`config.mk`:
```
export PLATFORM = ihp-sg13g2
export DESIGN_NAME = des_sbox_bank
export DESIGN_NICKNAME = d
export VERILOG_FILES = /design/src/rtl/des_pkg.sv /design/src/rtl/des_sbox_table.sv /design/src/rtl/des_sbox_bank.sv
export SDC_FILE = /design/constraint.sdc
export NUM_CORES = 2
export LEC_CHECK = 0
export CAP_MARGIN = 5
export CELL_PAD_IN_SITES_DETAIL_PLACEMENT = 0
export CELL_PAD_IN_SITES_GLOBAL_PLACEMENT = 1
export CORE_MARGIN = 20
export CORE_UTILIZATION = 53
export DETAILED_ROUTE_END_ITERATION = 7
export DONT_BUFFER_PORTS = 1
export PLACE_DENSITY_LB_ADDON = 0.1
export SLEW_MARGIN = 20
export SYNTH_ARGS = -nofsm -noshare
export SYNTH_HDL_FRONTEND = slang
export SYNTH_HIERARCHICAL = 1
export SYNTH_SLANG_ARGS = --single-unit
```
`constraint.sdc`:
```
create_clock -name clk -period 7.05 [get_ports clk]
set_input_delay 1.0575 -clock clk [delete_from_list [all_inputs] [get_ports clk]]
set_output_delay 1.0575 -clock clk [all_outputs]
set_load 0.01 [all_outputs]
```
`src/rtl/des_pkg.sv`:
```
// Shared constants for the DES S-box bank: the eight standard S-boxes,
// re-ordered so that a box is indexed directly by its raw 6-bit input.
package des_pkg;

  localparam int SBOX_IN_W   = 6;
  localparam int SBOX_OUT_W  = 4;
  localparam int NUM_DES_BOX = 8;

  typedef logic [63:0][3:0]       sbox_tbl_t;
  typedef logic [7:0][63:0][3:0]  sbox_bank_t;

  // Standard DES S1..S8 in the usual [row][col] published form.
  localparam logic [3:0] DES_STD [8][4][16] = '{
    '{'{14,  4, 13,  1,  2, 15, 11,  8,  3, 10,  6, 12,  5,  9,  0,  7},
      '{ 0, 15,  7,  4, 14,  2, 13,  1, 10,  6, 12, 11,  9,  5,  3,  8},
      '{ 4,  1, 14,  8, 13,  6,  2, 11, 15, 12,  9,  7,  3, 10,  5,  0},
      '{15, 12,  8,  2,  4,  9,  1,  7,  5, 11,  3, 14, 10,  0,  6, 13}},
    '{'{15,  1,  8, 14,  6, 11,  3,  4,  9,  7,  2, 13, 12,  0,  5, 10},
      '{ 3, 13,  4,  7, 15,  2,  8, 14, 12,  0,  1, 10,  6,  9, 11,  5},
      '{ 0, 14,  7, 11, 10,  4, 13,  1,  5,  8, 12,  6,  9,  3,  2, 15},
      '{13,  8, 10,  1,  3, 15,  4,  2, 11,  6,  7, 12,  0,  5, 14,  9}},
    '{'{10,  0,  9, 14,  6,  3, 15,  5,  1, 13, 12,  7, 11,  4,  2,  8},
      '{13,  7,  0,  9,  3,  4,  6, 10,  2,  8,  5, 14, 12, 11, 15,  1},
      '{13,  6,  4,  9,  8, 15,  3,  0, 11,  1,  2, 12,  5, 10, 14,  7},
      '{ 1, 10, 13,  0,  6,  9,  8,  7,  4, 15, 14,  3, 11,  5,  2, 12}},
    '{'{ 7, 13, 14,  3,  0,  6,  9, 10,  1,  2,  8,  5, 11, 12,  4, 15},
      '{13,  8, 11,  5,  6, 15,  0,  3,  4,  7,  2, 12,  1, 10, 14,  9},
      '{10,  6,  9,  0, 12, 11,  7, 13, 15,  1,  3, 14,  5,  2,  8,  4},
      '{ 3, 15,  0,  6, 10,  1, 13,  8,  9,  4,  5, 11, 12,  7,  2, 14}},
    '{'{ 2, 12,  4,  1,  7, 10, 11,  6,  8,  5,  3, 15, 13,  0, 14,  9},
      '{14, 11,  2, 12,  4,  7, 13,  1,  5,  0, 15, 10,  3,  9,  8,  6},
      '{ 4,  2,  1, 11, 10, 13,  7,  8, 15,  9, 12,  5,  6,  3,  0, 14},
      '{11,  8, 12,  7,  1, 14,  2, 13,  6, 15,  0,  9, 10,  4,  5,  3}},
    '{'{12,  1, 10, 15,  9,  2,  6,  8,  0, 13,  3,  4, 14,  7,  5, 11},
      '{10, 15,  4,  2,  7, 12,  9,  5,  6,  1, 13, 14,  0, 11,  3,  8},
      '{ 9, 14, 15,  5,  2,  8, 12,  3,  7,  0,  4, 10,  1, 13, 11,  6},
      '{ 4,  3,  2, 12,  9,  5, 15, 10, 11, 14,  1,  7,  6,  0,  8, 13}},
    '{'{ 4, 11,  2, 14, 15,  0,  8, 13,  3, 12,  9,  7,  5, 10,  6,  1},
      '{13,  0, 11,  7,  4,  9,  1, 10, 14,  3,  5, 12,  2, 15,  8,  6},
      '{ 1,  4, 11, 13, 12,  3,  7, 14, 10, 15,  6,  8,  0,  5,  9,  2},
      '{ 6, 11, 13,  8,  1,  4, 10,  7,  9,  5,  0, 15, 14,  2,  3, 12}},
    '{'{13,  2,  8,  4,  6, 15, 11,  1, 10,  9,  3, 14,  5,  0, 12,  7},
      '{ 1, 15, 13,  8, 10,  3,  7,  4, 12,  5,  6, 11,  0, 14,  9,  2},
      '{ 7, 11,  4,  1,  9, 12, 14,  2,  0,  6, 10, 13, 15,  3,  5,  8},
      '{ 2,  1, 14,  7,  4, 10,  8, 13, 15, 12,  9,  0,  3,  5,  6, 11}}
  };

  // Raw index i maps to row {i[5],i[0]} and column i[4:1].
  function automatic sbox_bank_t build_raw_order();
    sbox_bank_t r;
    logic [5:0] ix;
    r = '0;
    for (int b = 0; b < NUM_DES_BOX; b++) begin
      for (int i = 0; i < 64; i++) begin
        ix = 6'(i);
        r[3'(b)][ix] = DES_STD[3'(b)][{ix[5], ix[0]}][ix[4:1]];
      end
    end
    return r;
  endfunction

  localparam sbox_bank_t DES_SBOX = build_raw_order();

  function automatic logic [3:0] des_entry(input int box, input logic [5:0] idx);
    return DES_SBOX[3'(box)][idx];
  endfunction

endpackage

```
`src/rtl/des_sbox_table.sv`:
```
// One rewritable 64x4 S-box table; resets/restores to standard box BOX_ID.
module des_sbox_table import des_pkg::*; #(
  parameter int BOX_ID = 0
) (
  input  logic                  clk,
  input  logic                  rst,
  input  logic                  we_i,
  input  logic                  restore_i,
  input  logic [SBOX_IN_W-1:0]  waddr_i,
  input  logic [SBOX_OUT_W-1:0] wdata_i,
  input  logic [SBOX_IN_W-1:0]  raddr_i,
  output logic [SBOX_OUT_W-1:0] rdata_o
);

  logic [SBOX_OUT_W-1:0] mem_q [64];

  // Table storage: restore beats a write landing in the same cycle.
  always_ff @(posedge clk or posedge rst) begin
    if (rst) begin
      for (int i = 0; i < 64; i++) mem_q[i] <= des_entry(BOX_ID, 6'(i));
    end else if (restore_i) begin
      for (int i = 0; i < 64; i++) mem_q[i] <= des_entry(BOX_ID, 6'(i));
    end else if (we_i) begin
      mem_q[waddr_i] <= wdata_i;
    end
  end

  assign rdata_o = mem_q[raddr_i];

endmodule

```
`src/rtl/des_sbox_bank.sv`:
```
// Bank of NUM_BOX S-box lookups feeding a PIPE_STAGES-deep valid/ready pipeline.
module des_sbox_bank import des_pkg::*; #(
  parameter int NUM_BOX     = 8,
  parameter int PIPE_STAGES = 1
) (
  input  logic                          clk,
  input  logic                          rst,
  input  logic                          in_valid,
  output logic                          in_ready,
  input  logic [SBOX_IN_W*NUM_BOX-1:0]  in_data,
  output logic                          out_valid,
  input  logic                          out_ready,
  output logic [SBOX_OUT_W*NUM_BOX-1:0] out_data,
  input  logic                          tbl_we,
  input  logic [2:0]                    tbl_box,
  input  logic [5:0]                    tbl_addr,
  input  logic [3:0]                    tbl_wdata,
  input  logic                          tbl_restore,
  output logic                          tbl_err
);

  localparam int DW = SBOX_OUT_W * NUM_BOX;

  logic [DW-1:0]          lookup;
  logic                   box_ok;
  logic                   tbl_err_q;
  logic [PIPE_STAGES-1:0] v_q, v_d, load, src_v;
  logic [DW-1:0]          d_q   [PIPE_STAGES];
  logic [DW-1:0]          d_d   [PIPE_STAGES];
  logic [DW-1:0]          src_d [PIPE_STAGES];

  assign box_ok = int'(tbl_box) < NUM_BOX;

  for (genvar k = 0; k < NUM_BOX; k++) begin : g_box
    des_sbox_table #(.BOX_ID(k)) u_tbl (
      .clk       (clk),
      .rst       (rst),
      .we_i      (tbl_we && (tbl_box == 3'(k))),
      .restore_i (tbl_restore),
      .waddr_i   (tbl_addr),
      .wdata_i   (tbl_wdata),
      .raddr_i   (in_data[SBOX_IN_W*(NUM_BOX-k)-1 -: SBOX_IN_W]),
      .rdata_o   (lookup[SBOX_OUT_W*(NUM_BOX-k)-1 -: SBOX_OUT_W])
    );
  end

  // Stage 0 is fed by the lookup, later stages by their predecessor.
  for (genvar n = 0; n < PIPE_STAGES; n++) begin : g_src
    if (n == 0) begin : g_first
      assign src_v[n] = in_valid;
      assign src_d[n] = lookup;
    end else begin : g_next
      assign src_v[n] = v_q[n-1];
      assign src_d[n] = d_q[n-1];
    end
  end

  // A stage may load if it, or any stage downstream, has a hole, or the output drains.
  always_comb begin
    for (int n = 0; n < PIPE_STAGES; n++) begin
      load[n] = out_ready;
      for (int m = n; m < PIPE_STAGES; m++) begin
        if (!v_q[m]) load[n] = 1'b1;
      end
    end
  end

  // Next-state of each stage; data only moves with a valid beat so held output stays put.
  always_comb begin
    for (int n = 0; n < PIPE_STAGES; n++) begin
      v_d[n] = v_q[n];
      d_d[n] = d_q[n];
      if (load[n]) begin
        v_d[n] = src_v[n];
        if (src_v[n]) d_d[n] = src_d[n];
      end
    end
  end

  // Pipeline registers and sticky bad-box flag.
  always_ff @(posedge clk or posedge rst) begin
    if (rst) begin
      v_q       <= '0;
      tbl_err_q <= 1'b0;
      for (int n = 0; n < PIPE_STAGES; n++) d_q[n] <= '0;
    end else begin
      v_q       <= v_d;
      tbl_err_q <= tbl_err_q | (tbl_we && !box_ok);
      for (int n = 0; n < PIPE_STAGES; n++) d_q[n] <= d_d[n];
    end
  end

  assign in_ready  = load[0];
  assign out_valid = v_q[PIPE_STAGES-1];
  assign out_data  = d_q[PIPE_STAGES-1];
  assign tbl_err   = tbl_err_q;

endmodule
```
==> flow_summary_export.csv <==
group,metric,value,unit
power_and_ir_drop,pwr_density_cell,147,nW/um^2
critical_path,crit_type,"in2reg",
global_route,grt_pass1_wl,590000,microns
route,dr.first_iter.drc_count,3488,
critical_path,critical_path.max_fanout,8,
finish,regArea,102000,sq um
place,placed_area,190000,sq um
logic_synthesis,ys_top_cells_by_count,"dfrbpq_1 (2081), mux2_1 (1263), nand2_1 (814), nor2_1 (731), a21oi_1 (680)",
logic_synthesis,synth_seq_cells,2081,
clock_network,post_cts.repair.setup_buffers,0,
power_and_ir_drop,intPower,25.5,mW
power_and_ir_drop,power_switching,4.84,mW
logic_synthesis,yosysTopAreaCell,"dfrbpq_1",
global_route,grt_pass1_vias,74600,
worst_hold_path,hold_depth,2,
power_and_ir_drop,pwr-share-comb,5.9,%
place,pre_cts_slack,3.23,ns
timing,rsz0062_at_grt,"false",
logic_synthesis,yosys-top-cells-area,"dfrbpq_1 (52%), mux2_1 (12%), mux4_1 (10%), a21oi_1 (3.2%), o21ai_1 (3.1%)",
clock_network,ctsResizeCount,0,
critical_path,end_kind,"flip-flop",
die,start_util,53.5,%
route,wirelength,403000,microns
power_and_ir_drop,vdd_drop_max,6660,uV
route,dr.pass1.iters,6,
place,routabilityCongestion,0.459,
finish,final_layout_size_suffix_gt1_share,8.89,%
route,wl_metal2,205000,microns
die,well_tap_count,0,
worst_hold_path,hp-class,"reg2reg",
clock_network,cts_sinks,2081,
power_and_ir_drop,leakage,11200,nW
critical_path,start_kind,"input pin",
timing,hold_viol_final,0,
logic_synthesis,ys_types,40,
timing,fin_ws,3.85,ns
place,port_buffers,0,
die,core_area,364000,sq um
logic_synthesis,syn_area,195000,sq um
route,vias,71400,
clock_network,clk_latency,0.48,ns
global_route,antenna_found_initial,4,
route,metal3WireLength,187000,microns
logic_synthesis,synth_nets,9396,
logic_synthesis,ys_warn_count,11,
finish,utilization,56.8,%
timing,fmax,312,MHz
finish,finalNonFillerCells,9676,
timing,final.setup_skew,0.0274,ns
timing,finalMaxSlewViolations,0,
critical_path,arrival,3.53,ns
clock_network,cts_hold_buffers,0,
power_and_ir_drop,finalPower,30.4,mW
logic_synthesis,avgSynthCellArea,20.9,sq um
die,io-pin-count,102,
timing,period_minus_slack,3.20,ns
die,die_width,646,microns
global_route,grt_use_total,11.9,%
finish,syn_to_final_growth,6.27,%
route,wl_metal4,10200,microns
job,drv_cap,0,
finish,multi_input_area,80100,sq um
die,rows,159,
timing,final.setup.tns,0,ns
global_route,grt_max_degree,513,
power_and_ir_drop,sw_frac_of_total,16.0,%
place,place_hpwl,255000,microns
timing,whs,0.299,ns
logic_synthesis,synth_top_cell_area_share,52.4,%
status,violations,"max-fanout violations",
timing,finalSetupViolCount,0,
logic_synthesis,yosysSeqAreaShare,52.4,%
clock_network,h-tree-depth,6,
timing,period_share,45.4,%
clock_network,clockBufferDepth,4,
route,via_per_inst,7.38,
critical_path,reg2reg_depth,5,
clock_network,cts_buffers,342,
critical_path,critPathRequiredTime,7.38,ns
route,drcViolationCount,0,
clock_network,cts-root-buf,"buf_16",
timing,drv_fanout,3,
clock_network,cts_tree,"done",
place,dp_cells,9212,
power_and_ir_drop,pwr-share-seq,57.4,%
power_and_ir_drop,power.share.clock,36.6,%
status,status,"complete, but fails checks",
finish,final_area,207000,sq um
logic_synthesis,synthFlopType,"dfrbpq_1",
logic_synthesis,synthMostInstantiatedCell,"dfrbpq_1",
die,die_area,417000,sq um
die,die_y,646,microns
finish,nNetsFinal,9727,
route,antenna_left,0,
logic_synthesis,synthCells,9329,
route,routedWlPerCell,41.6,microns
clock_network,path_clk_slew,0.02,ns
timing,worst_slew_pin_slew,1.28,ns
finish,fill_cells,17900,
global_route,overflow,0,
timing,slew_headroom,48.8,%
-- cell type report --
cell class	instances	area share (%)
antenna	1	0.00263
clock buffer	358	7.85
clock inverter	1	0.00263
inverter	401	1.09
multi-input combinational	5998	38.8
sequential	2081	49.3
tie	1	0.00351
timing repair buffer	835	2.99
-- power groups by stage --
stage | Combinational [mW] | Clock (mW) | Sequential (mW)
after floorplan | 1.58 | 0 | 17.6
after global placement | 1.68 | 0 | 17.5
after detailed placement | 1.75 | 0 | 17.6
after CTS | 1.76 | 11.2 | 17.4
after global routing | 1.95 | 11.6 | 17.5
final | 1.80 | 11.1 | 17.4
-- sequential cells by signal (all words and copies together) (netlist names) --
name / flops
g_box.u_tbl/mem_q: 2048
out_valid: 1
out_data: 32
-- placed cells by master, fill, tap and decap left out, types with 2 or more instances in the layout --
cell and n:
nor3_1 19, mux2_1 1263, mux2_2 2, nor2b_2 19, nand2_1 814, buf_16 358
a22oi_1 71, inv_4 4, nor2_2 341, nor4_1 6, nor4_2 19, a21o_1 19
mux4_1 519, buf_8 8, or4_1 3, a221oi_1 37, nand2b_2 23, nor2_1 731
nor2b_1 153, nand2_2 38, inv_2 10, nand2b_1 287, inv_1 386, inv_8 2
nand3_1 107, nand4_1 22, buf_1 826, or2_1 52, o21ai_1 662, and2_1 45
and3_1 4, a21oi_1 680, nor3_2 35, and4_1 8, nand3b_1 18, dfrbpq_1 2081
-- cell families (layout without fill, tap and decap cells) --
kind of cell	count (synthesis)	count (layout)	synth area share, %
muxes	1784	1784	22.0
and+or+nand+nor	2745	2745	12.2
AOI/OAI and AO/OA	1469	1469	7.05
other	1	2	0.00373
DFF	2081	2081	52.4
buffers and inverters	1249	1595	6.42
-- path summary, 6_finish.rpt --
kind | from | to | slack, ns
setup reg to reg | out_valid$_DFFE_PP0P_ | out_data[28]$_DFFE_PP0P_ | 5.24
min in group asynchronous | rst | out_data[10]$_DFFE_PP0P_ | 0.81
max in group asynchronous | rst | g_box[5].u_tbl/mem_q[5]$_DFFE_PP0P_ | 4.53
setup / recovery | tbl_box[2] | g_box[2].u_tbl/mem_q[195]$_DFFE_PP1P_ | 3.85
hold / removal | g_box[3].u_tbl/mem_q[171]$_DFFE_PP0P_ | g_box[3].u_tbl/mem_q[171]$_DFFE_PP0P_ | 0.30
hold reg to reg | g_box[3].u_tbl/mem_q[171]$_DFFE_PP0P_ | g_box[3].u_tbl/mem_q[171]$_DFFE_PP0P_ | 0.30
-- routing by layer --
| metal | share of wire [%] | vias to the layer above | GRT usage [%] |
|---|---|---|---|
| Metal4 | 2.5 | 66 | 0.191 |
| Metal3 | 46 | 1278 | 20.2 |
| Metal2 | 51 | 34900 | 27.8 |
| Metal1 | - | 35200 | - |
| Metal5 | 0.15 | - | 0 |
-- critical path, cell delays in order --
cell and delay [ns]:
nand2b_1 0.36, nor2_1 0.65, nand4_1 0.81, nor3_2 0.36, mux2_1 0.23, nor2_1 0.05
Note: power is estimated with default switching activity, not from simulation.
